[src/rtl/cache_arbiter_if.sv]
// ---------------------------------------------------------------------------
// cache_arbiter_if
// Bundles the three buses around the cache arbiter:
//   icache side : i_pmem_read, i_pmem_address  -> arbiter
//                 i_pmem_rdata, i_pmem_resp    <- arbiter
//   dcache side : d_pmem_read, d_pmem_write, d_pmem_address, d_pmem_wdata -> arbiter
//                 d_pmem_rdata, d_pmem_resp    <- arbiter
//   memory side : pmem_read, pmem_write, pmem_address, pmem_wdata <- arbiter
//                 pmem_rdata, pmem_resp        -> arbiter
// Modports:
//   slave  - the arbiter's view (consumes requests, produces strobes/resp)
//   master - the environment's view (caches and physical memory)
// ---------------------------------------------------------------------------
interface cache_arbiter_if #(
    parameter int ADDR_W = 32,
    parameter int LINE_W = 256
);
    // icache miss path
    logic              i_pmem_read;
    logic [ADDR_W-1:0] i_pmem_address;
    logic [LINE_W-1:0] i_pmem_rdata;
    logic              i_pmem_resp;

    // dcache miss / writeback path
    logic              d_pmem_read;
    logic              d_pmem_write;
    logic [ADDR_W-1:0] d_pmem_address;
    logic [LINE_W-1:0] d_pmem_wdata;
    logic [LINE_W-1:0] d_pmem_rdata;
    logic              d_pmem_resp;

    // physical memory port
    logic              pmem_read;
    logic              pmem_write;
    logic [ADDR_W-1:0] pmem_address;
    logic [LINE_W-1:0] pmem_wdata;
    logic [LINE_W-1:0] pmem_rdata;
    logic              pmem_resp;

    modport slave (
        input  i_pmem_read, i_pmem_address,
        input  d_pmem_read, d_pmem_write, d_pmem_address, d_pmem_wdata,
        input  pmem_rdata, pmem_resp,
        output i_pmem_rdata, i_pmem_resp,
        output d_pmem_rdata, d_pmem_resp,
        output pmem_read, pmem_write, pmem_address, pmem_wdata
    );

    modport master (
        output i_pmem_read, i_pmem_address,
        output d_pmem_read, d_pmem_write, d_pmem_address, d_pmem_wdata,
        output pmem_rdata, pmem_resp,
        input  i_pmem_rdata, i_pmem_resp,
        input  d_pmem_rdata, d_pmem_resp,
        input  pmem_read, pmem_write, pmem_address, pmem_wdata
    );
endinterface

[src/rtl/cache_arbiter.sv]
// ---------------------------------------------------------------------------
// cache_arbiter
// Shares the single physical-memory port between the icache line-fill path
// and the dcache line-fill/writeback path. One line transfer is in flight at
// a time; simultaneous requests are resolved round-robin so neither cache
// can starve the other.
// Ports:
//   clk   - clock, all state updates on the rising edge
//   rst_n - asynchronous active-low reset; abandons any in-flight transfer
//   bus   - cache_arbiter_if.slave carrying the icache, dcache and memory buses
// Each transfer is: grant cycle (IDLE) -> SERVE_x until pmem_resp ->
// one RELEASE cycle that lets the finished cache drop its request.
// ---------------------------------------------------------------------------
module cache_arbiter #(
    parameter int ADDR_W = 32,
    parameter int LINE_W = 256
) (
    input logic            clk,
    input logic            rst_n,
    cache_arbiter_if.slave bus
);

    typedef enum logic [1:0] {
        IDLE    = 2'd0,
        SERVE_I = 2'd1,
        SERVE_D = 2'd2,
        RELEASE = 2'd3
    } state_e;

    typedef enum logic {
        OP_READ  = 1'b0,
        OP_WRITE = 1'b1
    } op_e;

    state_e            state_q, state_d;
    logic              last_grant_q, last_grant_d;   // 0 = icache, 1 = dcache
    logic [ADDR_W-1:0] addr_q, addr_d;
    logic [LINE_W-1:0] wdata_q, wdata_d;
    op_e               op_q, op_d;
    logic              pmem_read_q, pmem_read_d;
    logic              pmem_write_q, pmem_write_d;

    logic i_req;
    logic d_req;

    assign i_req = bus.i_pmem_read;
    assign d_req = bus.d_pmem_read | bus.d_pmem_write;

    always_comb begin
        // NOTE: every _d gets its hold value first so no path leaves one unassigned (no latches).
        state_d      = state_q;
        last_grant_d = last_grant_q;
        addr_d       = addr_q;
        wdata_d      = wdata_q;
        op_d         = op_q;
        pmem_read_d  = pmem_read_q;
        pmem_write_d = pmem_write_q;

        case (state_q)
            IDLE: begin
                // icache wins when alone, or on a tie when dcache had the last grant.
                if (i_req && (!d_req || last_grant_q)) begin
                    state_d      = SERVE_I;
                    last_grant_d = 1'b0;
                    addr_d       = bus.i_pmem_address;
                    pmem_read_d  = 1'b1;
                    pmem_write_d = 1'b0;
                end else if (d_req) begin
                    state_d      = SERVE_D;
                    last_grant_d = 1'b1;
                    addr_d       = bus.d_pmem_address;
                    wdata_d      = bus.d_pmem_wdata;
                    // Write dominates if the dcache ever raises both strobes.
                    op_d         = bus.d_pmem_write ? OP_WRITE : OP_READ;
                    pmem_read_d  = ~bus.d_pmem_write;
                    pmem_write_d = bus.d_pmem_write;
                end
            end
            SERVE_I, SERVE_D: begin
                if (bus.pmem_resp) begin
                    state_d      = RELEASE;
                    pmem_read_d  = 1'b0;
                    pmem_write_d = 1'b0;
                end
            end
            RELEASE: begin
                // Requests are deliberately ignored here: the cache that just
                // finished may still show its (stale) request for this cycle.
                state_d = IDLE;
            end
            default: begin
                state_d      = IDLE;
                pmem_read_d  = 1'b0;
                pmem_write_d = 1'b0;
            end
        endcase
    end

    // NOTE: sequential state uses non-blocking assignments so all flops update together at the edge.
    // NOTE: the line-wide wdata register is reset too, so memory never sees stale data after reset.
    always_ff @(posedge clk or negedge rst_n) begin
        if (!rst_n) begin
            state_q      <= IDLE;
            last_grant_q <= 1'b0;
            addr_q       <= '0;
            wdata_q      <= '0;
            op_q         <= OP_READ;
            pmem_read_q  <= 1'b0;
            pmem_write_q <= 1'b0;
        end else begin
            state_q      <= state_d;
            last_grant_q <= last_grant_d;
            addr_q       <= addr_d;
            wdata_q      <= wdata_d;
            op_q         <= op_d;
            pmem_read_q  <= pmem_read_d;
            pmem_write_q <= pmem_write_d;
        end
    end

    // Memory side is driven purely from the latched copies.
    assign bus.pmem_read    = pmem_read_q;
    assign bus.pmem_write   = pmem_write_q;
    assign bus.pmem_address = addr_q;
    assign bus.pmem_wdata   = wdata_q;

    // Read data is a plain fan-out; only the resp pulse selects the owner.
    assign bus.i_pmem_rdata = bus.pmem_rdata;
    assign bus.d_pmem_rdata = bus.pmem_rdata;
    assign bus.i_pmem_resp  = (state_q == SERVE_I) & bus.pmem_resp;
    assign bus.d_pmem_resp  = (state_q == SERVE_D) & bus.pmem_resp;

endmodule

[src/flat_wrapper.sv]
// flat-port wrapper written by rule: the top's interface ports become plain ports
module cache_arbiter_flat 
#(
    parameter int ADDR_W = 32,
    parameter int LINE_W = 256
)
  (clk, rst_n, bus_i_pmem_read, bus_i_pmem_address, bus_d_pmem_read, bus_d_pmem_write, bus_d_pmem_address, bus_d_pmem_wdata, bus_pmem_rdata, bus_pmem_resp, bus_i_pmem_rdata, bus_i_pmem_resp, bus_d_pmem_rdata, bus_d_pmem_resp, bus_pmem_read, bus_pmem_write, bus_pmem_address, bus_pmem_wdata);
  cache_arbiter_if #(.ADDR_W(ADDR_W), .LINE_W(LINE_W)) bus_i ();
  input logic clk;
  input logic rst_n;
  input wire logic [$bits(bus_i.i_pmem_read)-1:0] bus_i_pmem_read;
  input wire logic [$bits(bus_i.i_pmem_address)-1:0] bus_i_pmem_address;
  input wire logic [$bits(bus_i.d_pmem_read)-1:0] bus_d_pmem_read;
  input wire logic [$bits(bus_i.d_pmem_write)-1:0] bus_d_pmem_write;
  input wire logic [$bits(bus_i.d_pmem_address)-1:0] bus_d_pmem_address;
  input wire logic [$bits(bus_i.d_pmem_wdata)-1:0] bus_d_pmem_wdata;
  input wire logic [$bits(bus_i.pmem_rdata)-1:0] bus_pmem_rdata;
  input wire logic [$bits(bus_i.pmem_resp)-1:0] bus_pmem_resp;
  output wire logic [$bits(bus_i.i_pmem_rdata)-1:0] bus_i_pmem_rdata;
  output wire logic [$bits(bus_i.i_pmem_resp)-1:0] bus_i_pmem_resp;
  output wire logic [$bits(bus_i.d_pmem_rdata)-1:0] bus_d_pmem_rdata;
  output wire logic [$bits(bus_i.d_pmem_resp)-1:0] bus_d_pmem_resp;
  output wire logic [$bits(bus_i.pmem_read)-1:0] bus_pmem_read;
  output wire logic [$bits(bus_i.pmem_write)-1:0] bus_pmem_write;
  output wire logic [$bits(bus_i.pmem_address)-1:0] bus_pmem_address;
  output wire logic [$bits(bus_i.pmem_wdata)-1:0] bus_pmem_wdata;
  assign bus_i.i_pmem_read = bus_i_pmem_read;
  assign bus_i.i_pmem_address = bus_i_pmem_address;
  assign bus_i.d_pmem_read = bus_d_pmem_read;
  assign bus_i.d_pmem_write = bus_d_pmem_write;
  assign bus_i.d_pmem_address = bus_d_pmem_address;
  assign bus_i.d_pmem_wdata = bus_d_pmem_wdata;
  assign bus_i.pmem_rdata = bus_pmem_rdata;
  assign bus_i.pmem_resp = bus_pmem_resp;
  assign bus_i_pmem_rdata = bus_i.i_pmem_rdata;
  assign bus_i_pmem_resp = bus_i.i_pmem_resp;
  assign bus_d_pmem_rdata = bus_i.d_pmem_rdata;
  assign bus_d_pmem_resp = bus_i.d_pmem_resp;
  assign bus_pmem_read = bus_i.pmem_read;
  assign bus_pmem_write = bus_i.pmem_write;
  assign bus_pmem_address = bus_i.pmem_address;
  assign bus_pmem_wdata = bus_i.pmem_wdata;
  cache_arbiter #(.ADDR_W(ADDR_W), .LINE_W(LINE_W)) u_core (.clk(clk), .rst_n(rst_n), .bus(bus_i));
endmodule
[config.mk]
export PLATFORM = asap7
export DESIGN_NAME = cache_arbiter_flat
export DESIGN_NICKNAME = d
export VERILOG_FILES = /design/src/rtl/cache_arbiter_if.sv /design/src/rtl/cache_arbiter.sv /design/src/flat_wrapper.sv
export SDC_FILE = /design/constraint.sdc
export NUM_CORES = 1
export LEC_CHECK = 0
export BUFFER_PORTS_ARGS = -buffer_cell BUFx4_ASAP7_75t_R
export CAP_MARGIN = 0
export CORE_AREA = 1 1 46.4 46.6
export CORNER = TC
export CTS_BUF_LIST = BUFx4_ASAP7_75t_R BUFx8_ASAP7_75t_R BUFx16f_ASAP7_75t_R
export DETAILED_ROUTE_END_ITERATION = 10
export DIE_AREA = 0 0 47.4 47.6
export HOLD_SLACK_MARGIN = 8.0
export PLACE_DENSITY_LB_ADDON = 0.25
export SLEW_MARGIN = 20
export SYNTH_ARGS = -nofsm -noshare
export SYNTH_HDL_FRONTEND = slang
export SYNTH_SLANG_ARGS = --single-unit
[constraint.sdc]
# times in ps, capacitances in fF
create_clock -name clk -period 545 [get_ports clk]
set_input_delay 136.25 -clock clk [delete_from_list [all_inputs] [get_ports clk]]
set_output_delay 136.25 -clock clk [all_outputs]
set_load 2 [all_outputs]
[asap7_excerpts/config.mk]
# Some lines of asap7/config.mk
# A value set with ?= is a default, which the design's own settings replace.
export DONT_USE_CELLS          = *x1p*_ASAP7* *xp*_ASAP7*
export DONT_USE_CELLS          += SDF* ICG*
export IO_PLACER_H             ?= M4
export IO_PLACER_V             ?= M5
export MIN_ROUTING_LAYER       ?= M2
export MIN_CLK_ROUTING_LAYER   ?= M4
export MAX_ROUTING_LAYER       ?= M7
[asap7_excerpts/tech.lef]
# Some lines of asap7/lef/asap7_tech_1x_201209.lef
LAYER M2
  TYPE ROUTING ;
  DIRECTION HORIZONTAL ;
  WIDTH 0.018 ;
  PITCH 0.045 0.036 ;
END M2
LAYER M3
  TYPE ROUTING ;
  DIRECTION VERTICAL ;
  PITCH 0.036 ;
  WIDTH 0.018 ;
END M3
LAYER M4
  TYPE ROUTING ;
  DIRECTION HORIZONTAL ;
  PITCH 0.048 ;
  WIDTH 0.024 ;
END M4
LAYER M5
  TYPE ROUTING ;
  DIRECTION VERTICAL ;
  PITCH 0.048 ;
  WIDTH 0.024 ;
END M5
LAYER M6
  TYPE ROUTING ;
  DIRECTION HORIZONTAL ;
  PITCH 0.064 ;
  WIDTH 0.032 ;
END M6
LAYER M7
  TYPE ROUTING ;
  DIRECTION VERTICAL ;
  PITCH 0.064 ;
  WIDTH 0.032 ;
  TYPE ROUTING ;
  DIRECTION VERTICAL ;
END M7
# Some lines of asap7/lef/asap7sc7p5t_28_R_1x_220121a.lef
SITE asap7sc7p5t
  CLASS CORE ;
  SIZE 0.054 BY 0.270 ;
END asap7sc7p5t
[asap7_excerpts/setRC.tcl]
# Some lines of asap7/setRC.tcl
# Resistance in kohm and capacitance in fF, per um of wire. Final timing uses extracted values instead.
set_layer_rc -layer M2 -resistance 4.62311E-02 -capacitance 1.84542E-01
set_layer_rc -layer M3 -resistance 3.63251E-02 -capacitance 1.53955E-01
set_layer_rc -layer M4 -resistance 2.03083E-02 -capacitance 1.89434E-01
set_layer_rc -layer M5 -resistance 1.93005E-02 -capacitance 1.71593E-01
set_layer_rc -layer M6 -resistance 1.18619E-02 -capacitance 1.76146E-01
set_layer_rc -layer M7 -resistance 1.25311E-02 -capacitance 1.47030E-01
set_wire_rc -signal -resistance 3.23151E-02 -capacitance 1.73323E-01
set_wire_rc -clock -resistance 5.13971E-02 -capacitance 1.44549E-01
[asap7_excerpts/cells.lib]
/* Parts of the Liberty data used for synthesis and timing (excerpt, values as in the source). It
   holds, for a selection of cell families, the type with the most instances after synthesis of the
   first run. Some cells of the worst setup path after layout of the first run are included. Some of
   that path's arcs have their delay table, with only the index points near the path's slews and
   loads. All files have the units and conditions of the first. Other cells, attributes and tables
   are omitted. */
/* asap7/lib/NLDM/asap7sc7p5t_INVBUF_RVT_TT_nldm_220122.lib.gz */
library (asap7sc7p5t_INVBUF_RVT_TT_nldm_211120) {
  delay_model : table_lookup;
  capacitive_load_unit (1,ff);
  leakage_power_unit : "1pW";
  time_unit : "1ps";
  voltage_unit : "1V";
  input_threshold_pct_fall : 50;
  input_threshold_pct_rise : 50;
  nom_temperature : 25;
  nom_voltage : 0.7;
  output_threshold_pct_fall : 50;
  output_threshold_pct_rise : 50;
  slew_lower_threshold_pct_fall : 10;
  slew_lower_threshold_pct_rise : 10;
  slew_upper_threshold_pct_fall : 90;
  slew_upper_threshold_pct_rise : 90;
  operating_conditions (PVT_0P7V_25C) {
    process : 1;
    temperature : 25;
    voltage : 0.7;
  }
  lu_table_template (delay_template_7x7_x1) {
    variable_1 : input_net_transition;
    variable_2 : total_output_net_capacitance;
  }
  cell (BUFx2_ASAP7_75t_R) {
    area : 0.0729;
    leakage_power () {
      value : 136.426;
    }
    pin (Y) {
      direction : output;
      function : "A";
      max_capacitance : 92.16;
    }
    pin (A) {
      direction : input;
      capacitance : 0.534279;
    }
  }
  cell (BUFx4_ASAP7_75t_R) {
    area : 0.10206;
    pin (Y) {
      direction : output;
      function : "A";
      max_capacitance : 184.32;
      timing () {
        related_pin : "A";
        timing_sense : positive_unate;
        timing_type : combinational;
        cell_rise (delay_template_7x7_x1) {
          index_1 ("10, 20, 40");
          index_2 ("2.88, 5.76, 11.52");
          values ( \
            "25.4088, 29.4016, 35.8348", \
            "28.9771, 32.7854, 39.2986", \
            "35.6106, 39.4194, 45.9622" \
          );
        }
      }
    }
    pin (A) {
      direction : input;
      capacitance : 0.538751;
    }
  }
  cell (INVx1_ASAP7_75t_R) {
    area : 0.04374;
    leakage_power () {
      value : 51.1588;
    }
    pin (Y) {
      direction : output;
      function : "!A";
      max_capacitance : 46.08;
      timing () {
        related_pin : "A";
        timing_sense : negative_unate;
        timing_type : combinational;
        cell_rise (delay_template_7x7_x1) {
          index_1 ("20, 40, 80, 160");
          index_2 ("0.72, 1.44");
          values ( \
            "11.5932, 15.2686", \
            "15.6899, 20.6986", \
            "21.0838, 28.1233", \
            "28.5652, 38.3047" \
          );
        }
      }
    }
    pin (A) {
      direction : input;
      capacitance : 0.619928;
    }
  }
}
/* asap7/lib/NLDM/asap7sc7p5t_OA_RVT_TT_nldm_211120.lib.gz */
library (asap7sc7p5t_OA_RVT_TT_nldm_211120) {
  cell (OA211x2_ASAP7_75t_R) {
    area : 0.11664;
    leakage_power () {
      value : 158.446;
    }
    pin (Y) {
      direction : output;
      function : "(A1 * B * C) + (A2 * B * C)";
      max_capacitance : 92.16;
    }
    pin (A1) {
      direction : input;
      capacitance : 0.488092;
    }
    pin (A2) {
      direction : input;
      capacitance : 0.516908;
    }
    pin (B) {
      direction : input;
      capacitance : 0.393812;
    }
    pin (C) {
      direction : input;
      capacitance : 0.404454;
    }
  }
}
/* asap7/lib/NLDM/asap7sc7p5t_SEQ_RVT_TT_nldm_220123.lib */
library (asap7sc7p5t_SEQ_RVT_TT_nldm_220123) {
  lu_table_template (delay_template_7x7) {
    variable_1 : input_net_transition;
    variable_2 : total_output_net_capacitance;
  }
  cell (DFFASRHQNx1_ASAP7_75t_R) {
    area : 0.37908;
    leakage_power () {
      value : 288.555;
    }
    pin (QN) {
      direction : output;
      function : "IQN";
      max_capacitance : 46.08;
      timing () {
        related_pin : "CLK";
        timing_sense : non_unate;
        timing_type : rising_edge;
        cell_fall (delay_template_7x7) {
          index_1 ("10, 20");
          index_2 ("1.44, 2.88, 5.76, 11.52");
          values ( \
            "59.8579, 68.9454, 82.3745, 103.994", \
            "63.2169, 72.3062, 85.7377, 107.359" \
          );
        }
      }
    }
    pin (CLK) {
      direction : input;
      capacitance : 0.462899;
    }
    pin (D) {
      direction : input;
      capacitance : 0.561679;
    }
    pin (RESETN) {
      direction : input;
      capacitance : 0.73979;
    }
    pin (SETN) {
      direction : input;
      capacitance : 1.07945;
    }
    ff (IQN,IQNN) {
      clear : "!SETN";
      clocked_on : "CLK";
      next_state : "!D";
      preset : "!RESETN";
    }
  }
}
/* asap7/lib/NLDM/asap7sc7p5t_SIMPLE_RVT_TT_nldm_211120.lib.gz */
library (asap7sc7p5t_SIMPLE_RVT_TT_nldm_211120) {
  lu_table_template (delay_template_7x7_x1) {
    variable_1 : input_net_transition;
    variable_2 : total_output_net_capacitance;
  }
  cell (AND3x1_ASAP7_75t_R) {
    area : 0.08748;
    pin (Y) {
      direction : output;
      function : "(A * B * C)";
      max_capacitance : 46.08;
      timing () {
        related_pin : "B";
        timing_sense : positive_unate;
        timing_type : combinational;
        cell_rise (delay_template_7x7_x1) {
          index_1 ("20, 40");
          index_2 ("0.72, 1.44");
          values ( \
            "26.3619, 30.0796", \
            "30.2558, 34.1009" \
          );
        }
      }
    }
    pin (A) {
      direction : input;
      capacitance : 0.589755;
    }
    pin (B) {
      direction : input;
      capacitance : 0.553015;
    }
    pin (C) {
      direction : input;
      capacitance : 0.55229;
    }
  }
}
---- Use of the excerpt's cells after synthesis of the first run ----
instances and area
  cell                           count  area of all instances (µm²)
  BUFx2                          586    42.719
  DFFASRHQNx1                    293    111.070
  INVx1                          293    12.816
  OA211x2                        289    33.709
  AND3x1                         3      0.262
  types not in the excerpt (17)  435    46.423
  total                          1,899  247.000

---- Cell delays on the worst setup path of the routed design of the first run ----
Extracted parasitics: loads include the wires, and delays are computed at the effective capacitance, not at the whole load.
start of the path
  kind .................................... register to output
  clock arrival at the launching flip-flop .. 81.8 ps
arcs
  cell         arc        edge in and out  input wire delay (ps)  input transition (ps)  load capacitance (fF)  cell delay (ps)
  DFFASRHQNx1  CLK -> QN  rise -> fall     0.0                    16.9                   4.61                   78.9
  INVx1        A -> Y     fall -> rise     0.6                    52.4                   1.21                   21.2
  AND3x1       B -> Y     rise -> rise     0.1                    24.0                   1.39                   30.5
  BUFx4        A -> Y     rise -> rise     0.1                    19.3                   3.38                   29.2
at the end point
  arrival ................................. 243.1 ps
  required time ........................... 408.7 ps
  setup slack ............................. 165.6 ps

==> flow_summary.toml, run 1 <==
[power]
p_per_area_nw_per_um2 = 13300
leakage_nw = 227
power.total_w = 0.00397
vdd_ir_drop_max_mv = 2.53

[detailed_routing]
dr.pass1.iters = 5
dr_wl_m3_um = 3970
drc = 0
drt_iter0_markers = 496
num_vias = 18600
wl_m2_um = 4130
totalWireLength_um = 11400
m4_length_um = 2120
routedWlPerCell_um = 4.29
ant_nets = 0
viasPerCell = 7.01

[die]
ios = 1386
die_h_um = 47.6
die-area_um2 = 2260
core_um2 = 2060
initial_core_util_pct = 12.0
fp.dieW_um = 47.4
rows = 168

[worst_setup_path]
crit_start = "u_core.state_q[0]"
rr_worst_depth = 4
cp.arrival_ps = 243
slowest_delay_ps = 79
critPathRequiredTime_ps = 409
r2r_start = "u_core.state_q[0]"
r2r_slack_ps = 174
r2r-end = "u_core.bus.pmem_wdata[92]"
worstSetupEndpoint = "bus_i_pmem_resp"
critical_path.startpoint_type = "flip-flop"
path_class = "reg -> out"
endpoint_kind = "output port"
slowest_stage = "DFFASRHQNx1"
crit_path_cell_trace = "INVx1, AND3x1, BUFx4"
path_max_fanout = 6

[sta]
relSlewSlack_pct = 32.9
tns_ps = 0
slew_violations = 0
setup_violations = 0
period_needed_ps = 379
finalHoldViolations = 0
fmax_mhz = 2640
skew_ps = 7.09
finalCritPeriodShare_pct = 69.6
setup_slack_ps = 166
rsz0062_at_grt = "no"
max_slew.worst_pin.slew_ps = 215

[finish]
stdcell_area_um2 = 299
diodes = 0
drive_above_1_share_pct = 54.7
finalNetCount = 2805
syn_to_final_growth_pct = 21.1

[clocking]
numCtsBuffers = 23
cts_hold_buf = 0
clockRootBuffer = "BUFx16f"
htree_num_levels = 1
path_clk_slew_ps = 17
cts_setup_buffers = 0
cts_tree = "done"
worstSkewPairLatency_ps = 82
clock_path_buffers = 3
cts_resized = 0
cts_sinks = 293

[run_status]
outcome = "finished clean"

[grt]
grt_pass1_vias = 16500
grt_max_degree = 98
grt_pass1_wl_um = 14800
overflow = 0
track_usage_pct = 5.78

[place]
port_buffers = 617
place_worst_setup_slack_ps = 116
dpl.hpwl_um = 8750
place_congestion = 0.543
placed_cell_area_um2 = 289

[synthesis]
synthFlopType = "DFFASRHQNx1"
synthArstFlopShare_pct = 100
syn_avg_cell_area_um2 = 0.130
ys_ff_latch = 293
synth_cell_types = 22
synth_cells = 1899
ys.warnings.count = 1
yosysSeqAreaShare_pct = 45.0
netlist_area_um2 = 247

[job]
maxCapViolCount = 0

[min_path]
worstHoldPathType = "in -> async"
[cells by family (layout without fill, tap and decap cells)]
logic type	count (synthesis)	count (layout)	share of synthesized area [%]
other	1	293	0.0177
AO/OA/AOI/OAI	617	617	27.8
XOR/XNOR	1	1	0.0649
buffers and inverters	944	990	25.6
flip-flops	293	293	45.0
AND/OR/NAND/NOR	43	43	1.55
[power by group]
group / internal [W] / total, W / switching, W / leakage (nW)
Clock: 0.000324 / 0.000603 / 0.000279 / 13.9
Combinational: 0.00110 / 0.00217 / 0.00107 / 163
Sequential: 0.00109 / 0.00120 / 0.000111 / 50.4
[sequential cells by signal, indices dropped and copies added, names as in the netlist]
signal	flops
u_core.last_grant_q	1
u_core.state_q	2
u_core.bus.pmem_address	32
u_core.bus.pmem_write	1
u_core.bus.pmem_read	1
u_core.bus.pmem_wdata	256
[cell usage in the layout, fill, tap and decap left out]
cell type	n
BUFx6f	12
INVx4	2
TIEHIx1	293
INVx1	293
AND3x1	3
OA21x2	2
NAND2x1	33
XOR2x2	1
DFFASRHQNx1	293
INVx5	3
BUFx16f	23
AO21x1	28
BUFx24	1
NAND2x2	1
CKINVDCx5p33	2
AO21x2	230
AO32x1	1
OR3x1	3
INVx3	3
BUFx4	618
BUFx3	25
INVx2	1
BUFx8	3
INVx8	1
AND2x2	3
OA211x2	289
BUFx10	3
AOI22x1	33
OAI21x1	34
[worst max-delay path: cells and delay by family (launching register included)]
kind	cells	cell delay, ps
and+or+nand+nor	1	31
DFF	1	79
buffers and inverters	2	50
[synthesized netlist by cell type (2+ instances only)]
cell	instances	area, µm²
BUFx2	586	42.7
DFFASRHQNx1	293	111
INVx1	293	12.8
OA211x2	289	33.7
AO21x2	230	23.5
OAI21x1	34	3.97
AOI22x1	33	4.81
NAND2x1	33	2.89
BUFx3	32	2.80
AO21x1	28	2.45
BUFx6f	26	3.79
BUFx4f	4	0.467
AND2x2	3	0.262
AND3x1	3	0.262
OR3x1	3	0.262
BUFx12f	2	0.525
OA21x2	2	0.204
[metrics by stage]
stage	utilization [%]	hold WS (ps)	cells
finish	14.5	49.2	2658
global placement	14.1	57.0	2618
floorplan	-	55.1	2191
global route	14.5	41.5	2658
detailed placement	14.1	57.0	2618
CTS	14.5	36.1	2657
[cell type report]
cell class / instances / area, µm²
clock buffers: 28 / 8.11
clock inverters: 11 / 1.40
fillers: 8244 / 1760
inverters: 294 / 13.0
multi-input cells: 661 / 72.7
flip-flops and latches: 293 / 111
well taps: 421 / 12.3
tie cells: 293 / 12.8
repair buffers: 657 / 67.9
[worst min path at each step]
stage,from,depth (start not counted),end
after floorplan,u_core.bus.pmem_address[0],1,u_core.bus.pmem_address[0]
after global placement,u_core.bus.pmem_address[22],1,u_core.bus.pmem_address[22]
after detailed placement,u_core.bus.pmem_address[21],1,u_core.bus.pmem_address[21]
after CTS,rst_n,1,u_core.bus.pmem_wdata[5]
after global routing,rst_n,1,u_core.bus.pmem_wdata[5]
final,rst_n,1,u_core.bus.pmem_wdata[5]
[per-layer routing]
metal  GRT usage (%)  share of wire (%)  up-vias
M5              2.05                7.0      463
M4              5.59                 19      701
M2              11.8                 36    10100
M7                 0             0.0088        -
M6              1.96                3.4       14
M1                 -                  -     6066
M3              8.58                 35     1283
No activity file was read; power rests on OpenSTA's default activity.
==> inputs of run 2 (changes only) <==
Settings changed: ABC_AREA set to 1, CORE_AREA 1 1 46.4 46.6 to 1 1 45.8 46, DIE_AREA 0 0 47.4 47.6 to 0 0 46.8 47.
Clock period 545 ps to 380 ps, I/O delays scaled along.
==> run 2 against run 1 <==
  * Count of clock-buffer cells in the layout decreased by 3
  * Non-clock buffer count rose by 28
  * Hold slack lost 16 ps
  * First-iteration DRC count fell by 55%
  * Die area down 2.5%
  * Final cell count up 3.6%
  * Setup slack got worse by 120 ps
  * Critical path type unchanged
  * Highest routed layer unchanged
  * Clock skew fell by 1.8 ps
  * Final area rose by 5.0%
==> flow_summary.toml, run 2 <==
[run_status]
outcome = "finished clean"

[power]
p_seq_share_pct = 33.9
leakage_nw = 233
p_switching_w = 0.00236
p_clk_share_pct = 15.0
p_per_area_nw_per_um2 = 18100
vdd_ir_drop_max_mv = 4.27
switching_share_pct = 41.4
internal-power_w = 0.00334
pwr-share-comb_pct = 51.1

[detailed_routing]
m4_length_um = 2110
viasPerCell = 6.05
drt_iter0_markers = 222
dr_wl_m3_um = 3260
ant_nets = 0
dr.pass1.iters = 4
drc = 0
wl_m2_um = 3570
routedWlPerCell_um = 3.71
totalWireLength_um = 10200
num_vias = 16700

[worst_setup_path]
r2r_slack_ps = 49
critPathRequiredTime_ps = 285
endpoint_kind = "output port"
path_class = "reg -> out"
path_max_fanout = 5
critical_path.startpoint_type = "flip-flop"
cp.arrival_ps = 240

[clocking]
cts_tree = "done"
clockRootBuffer = "BUFx16f"
worstSkewPairLatency_ps = 80
path_clk_slew_ps = 17
clock_path_buffers = 3
cts_setup_buffers = 0
numCtsBuffers = 22
cts_sinks = 293
htree_num_levels = 1
cts_resized = 0

[grt]
grt_max_degree = 75
overflow = 0
grt_pass1_vias = 15500
grt_pass1_wl_um = 13400
track_usage_pct = 5.40

[place]
placed_cell_area_um2 = 304
placed_cells = 2710
place_congestion = 0.553
port_buffers = 617
dpl.hpwl_um = 8610

[sta]
fmax_mhz = 2980
skew_ps = 5.32
finalCritPeriodShare_pct = 88.3
finalHoldViolations = 0
setup_violations = 0
slew_violations = 0
tns_ps = 0
rsz0062_at_grt = "no"
hold_slack_ps = 33.3
relSlewSlack_pct = 39.8
period_needed_ps = 335
max_slew.worst_pin.slew_ps = 193

[job]
maxCapViolCount = 0

[synthesis]
synthFlopType = "DFFASRHQNx1"
yosysSeqAreaShare_pct = 43.4
ys.warnings.count = 1
synthArstFlopShare_pct = 100
ys_top_cells_by_area = "DFFASRHQNx1 (43%), BUFx2 (15%), OAI21x1 (12%), NAND2x2 (11%), INVx1 (5.6%)"
yosysTopAreaCellShare_pct = 43.4
synth_most_common_cell = "BUFx2"
synth_cell_types = 21
synth_cells = 1907
syn_avg_cell_area_um2 = 0.134
netlist_area_um2 = 256
yosys-top-cells-count = "BUFx2 (525), INVx1 (328), DFFASRHQNx1 (293), OAI21x1 (260), NAND2x2 (201)"
synth_area_leader_cell = "DFFASRHQNx1"
ys_ff_latch = 293

[die]
initial_core_util_pct = 12.7
fp.dieW_um = 46.8
ios = 1386
rows = 166
die_h_um = 47
die-area_um2 = 2200
core_um2 = 2010

[finish]
drive_above_1_share_pct = 39.8
layout.cells.non_filler = 2753
layout_common_cells = "BUFx4 (617), INVx1 (328), DFFASRHQNx1 (293), TIEHIx1 (293), OAI21x1 (260)"
largest_reg_flops = 256
diodes = 0
finalNetCount = 2904
final_common_cell = "BUFx4"
syn_to_final_growth_pct = 22.8
fill_cells = 8222
multiInputGateArea_um2 = 82.4
final_util_pct = 15.7
stdcell_area_um2 = 314
seq_area_um2 = 111

[min_path]
worstHoldPathType = "in -> reg"
[run 2: cell count changes after synthesis, sizes merged, moves of 2 or more]
cell   delta
AND2      -2
AO21    -257
AOI21    +67
AOI22    -33
BUF      -64
INV      +36
NAND2   +260
NOR2     +68
OA21      -2
OA211   -289
OAI21   +226
[run 2: area by class of cell]
cell class / count / share of cell area [%]
multi-input combinational: 697 / 26.2
sequential: 293 / 35.4
tie: 293 / 4.08
inverter: 330 / 4.61
tap: 416 / 3.86
timing repair buffer: 685 / 22.8
clock buffer: 25 / 2.44
clock inverter: 14 / 0.566
[run 2: worst max-delay path: stages (launching register included)]
cell	delay, ps
DFFASRHQNx1	81
INVx1	22
AND3x1	30
BUFx4	28
[run 2: cells by family after synthesis]
kind of cell,count (synthesis),share of synthesized area (%)
buffers and inverters,916,24.3
other,1,0.0171
and+or+nand+nor,367,17.1
DFF,293,43.4
xor gates and xnor gates,1,0.0627
AOI/OAI and AO/OA,329,15.0
[run 2: repair_timing]
action / 4_1_cts / 5_1_grt
hold endpoints to repair: 5 / 0
hold buffers: 4 / 0
setup endpoints to repair: 0 / 0
[run 2: routing by layer]
layer / vias up / track usage (%) / share of wire, %
M3: 1136 / 7.32 / 32
M6: 24 / 2.89 / 5.5
M1: 5688 / - / -
M4: 786 / 5.99 / 21
M2: 8534 / 10.7 / 35
M5: 495 / 1.75 / 7.0
M7: - / 0 / 0.020
[run 2: final timing paths]
check | startpoint | to | cells after the start
min in group asynchronous | rst_n | u_core.bus.pmem_wdata[106] | 2
max in group asynchronous | rst_n | u_core.bus.pmem_wdata[138] | 3
min reg2reg | u_core.bus.pmem_wdata[191] | u_core.bus.pmem_wdata[191] | 1
max | u_core.state_q[0] | bus_i_pmem_resp | 3
max reg2reg | u_core.state_q[1] | u_core.bus.pmem_wdata[89] | 6
min | bus_d_pmem_wdata[92] | u_core.bus.pmem_wdata[92] | 3
[run 2: through the flow]
stage,setup slack [ps],power [W]
floorplan,116,0.00382
global placement,12.9,0.00495
detailed placement,10.4,0.00495
CTS,28.8,0.00582
global route,15.6,0.00600
finish,44.6,0.00570
[run 2: power by group through the flow]
| stage | combinational (W) | sequential [W] | clock (W) |
|---|---|---|---|
| 3_5_place_dp | 0.00300 | 0.00196 | 0 |
| 2_1_floorplan | 0.00193 | 0.00189 | 0 |
| 6_report | 0.00291 | 0.00193 | 0.000853 |
| 3_3_place_gp | 0.00299 | 0.00196 | 0 |
| 5_1_grt | 0.00312 | 0.00197 | 0.000917 |
| 4_1_cts | 0.00300 | 0.00194 | 0.000884 |
==> inputs of run 3 (changes only) <==
Settings changed: PLACE_DENSITY set to 0.3, PLACE_DENSITY_LB_ADDON 0.25 to not set, SLEW_MARGIN 20 to not set.
==> run 3 against run 2 <==
  * Flip-flop and latch count unchanged
  * Via count is 1.6% lower
  * Sequential power about the same
  * Setup slack worse by 4.5 ps
  * First-iteration DRC count down 18%
  * Combinational power about the same
  * Die area stayed put
  * Critical endpoint is now bus_d_pmem_resp
  * Largest cell class unchanged
  * Utilization shrank 0.090 points
==> flow_summary.toml, run 3 (synthesis gave the netlist of run 2 again) <==
[clocking]
path_clk_slew_ps = 16
numCtsBuffers = 23
clock_path_buffers = 3
clockRootBuffer = "BUFx16f"
cts_tree = "done"
worstSkewPairLatency_ps = 84
cts_sinks = 293
htree_num_levels = 1
cts_resized = 0

[worst_setup_path]
endpoint_kind = "output port"
cp.arrival_ps = 245
path_class = "reg -> out"
critPathRequiredTime_ps = 285
path_max_fanout = 5
critical_path.startpoint_type = "flip-flop"

[finish]
diodes = 0
layout_common_cells = "BUFx4 (618), INVx1 (328), DFFASRHQNx1 (293), TIEHIx1 (293), OAI21x1 (260)"
drive_above_1_share_pct = 39.5
final_util_pct = 15.6
syn_to_final_growth_pct = 22.1
finalNetCount = 2894
fill_cells = 8252
largest_reg_flops = 256
final_common_cell = "BUFx4"

[detailed_routing]
viasPerCell = 5.97
routedWlPerCell_um = 3.61
drc = 0
ant_nets = 0
dr.pass1.iters = 4
drt_iter0_markers = 182
totalWireLength_um = 9910
num_vias = 16400

[die]
die-area_um2 = 2200
die_h_um = 47
initial_core_util_pct = 12.7
core_um2 = 2010
rows = 166
fp.dieW_um = 46.8
ios = 1386

[power]
power.total_w = 0.00570
vdd_ir_drop_max_mv = 3.88
leakage_nw = 231
p_per_area_nw_per_um2 = 18300

[sta]
hold_slack_ps = 25.2
setup_slack_ps = 40.1
slew_violations = 0
skew_ps = 10.8
relSlewSlack_pct = 50.8
finalCritPeriodShare_pct = 89.4
tns_ps = 0
max_slew.worst_pin.slew_ps = 157
period_needed_ps = 340
setup_violations = 0
fmax_mhz = 2940
rsz0062_at_grt = "no"
finalHoldViolations = 0

[grt]
grt_pass1_wl_um = 13100
grt_max_degree = 50
grt_pass1_vias = 15400
track_usage_pct = 5.25
overflow = 0

[place]
port_buffers = 617
dpl.hpwl_um = 8280
place_worst_setup_slack_ps = 35.1
place_congestion = 0.539

[run_status]
outcome = "finished clean"

[job]
maxCapViolCount = 0

[min_path]
worstHoldPathType = "in -> async"
run 3: cell types whose count changed in the layout (fill, tap and decap cells not counted), sizes merged:
cell / delta
BUF: -9
INV: +3
CKINVDC: -2
run 3: timing repair:
action                                 in CTS  in global routing
endpoints found under the hold margin      18                  0
setup buffers                               0                  0
hold buffers                                1                  0
run 3: power by group:
group | switching (W) | total, W | internal (W)
clock | 0.000410 | 0.000872 | 0.000462
sequential | 0.000352 | 0.00193 | 0.00158
combinational | 0.00161 | 0.00290 | 0.00129
run 3: final cells by class:
cell class | count | area (µm²) | share of cell area, %
timing repair buffer | 674 | 70.1 | 22.4
inverter | 330 | 14.5 | 4.64
tie | 293 | 12.8 | 4.10
tap | 416 | 12.1 | 3.88
clock buffer | 27 | 7.93 | 2.54
sequential | 293 | 111 | 35.6
clock inverter | 15 | 1.37 | 0.439
multi-input combinational | 697 | 82.4 | 26.4
run 3: per-stage QoR:
| stage | std cells | instance area (µm²) |
|---|---|---|
| finish | 2745 | 312 |
| global route | 2745 | 312 |
| CTS | 2745 | 312 |
| detailed placement | 2702 | 303 |
| global placement | 2702 | 303 |
| floorplan | 2199 | 268 |
run 3: worst paths after layout:
check / start / end / slack [ps] / cells after the start
max: u_core.state_q[1] / bus_d_pmem_resp / 40 / 3
min: rst_n / u_core.bus.pmem_wdata[8] / 25 / 2
max reg2reg: u_core.state_q[1] / u_core.bus.pmem_wdata[14] / 49 / 6
min reg2reg: u_core.bus.pmem_wdata[177] / u_core.bus.pmem_wdata[177] / 56 / 1
max in group asynchronous: rst_n / u_core.bus.pmem_wdata[84] / 225 / 3
min in group clk: bus_d_pmem_wdata[165] / u_core.bus.pmem_wdata[165] / 35 / 3
run 3: worst max-delay path, cell delays in order (launching register included):
cell and delay (ps):
DFFASRHQNx1 80, INVx1 22, AND3x1 30, BUFx4 28
run 3: layer usage:
metal,GRT usage [%],wire length [µm],vias to the layer above,part of all wire [%]
M7,0.0828,21,-,0.21
M6,1.71,319,31,3.2
M2,10.9,3680,8505,37
M4,5.52,1980,770,20
M1,-,-,5670,-
M3,7.51,3320,1037,33
M5,1.54,596,388,6.0
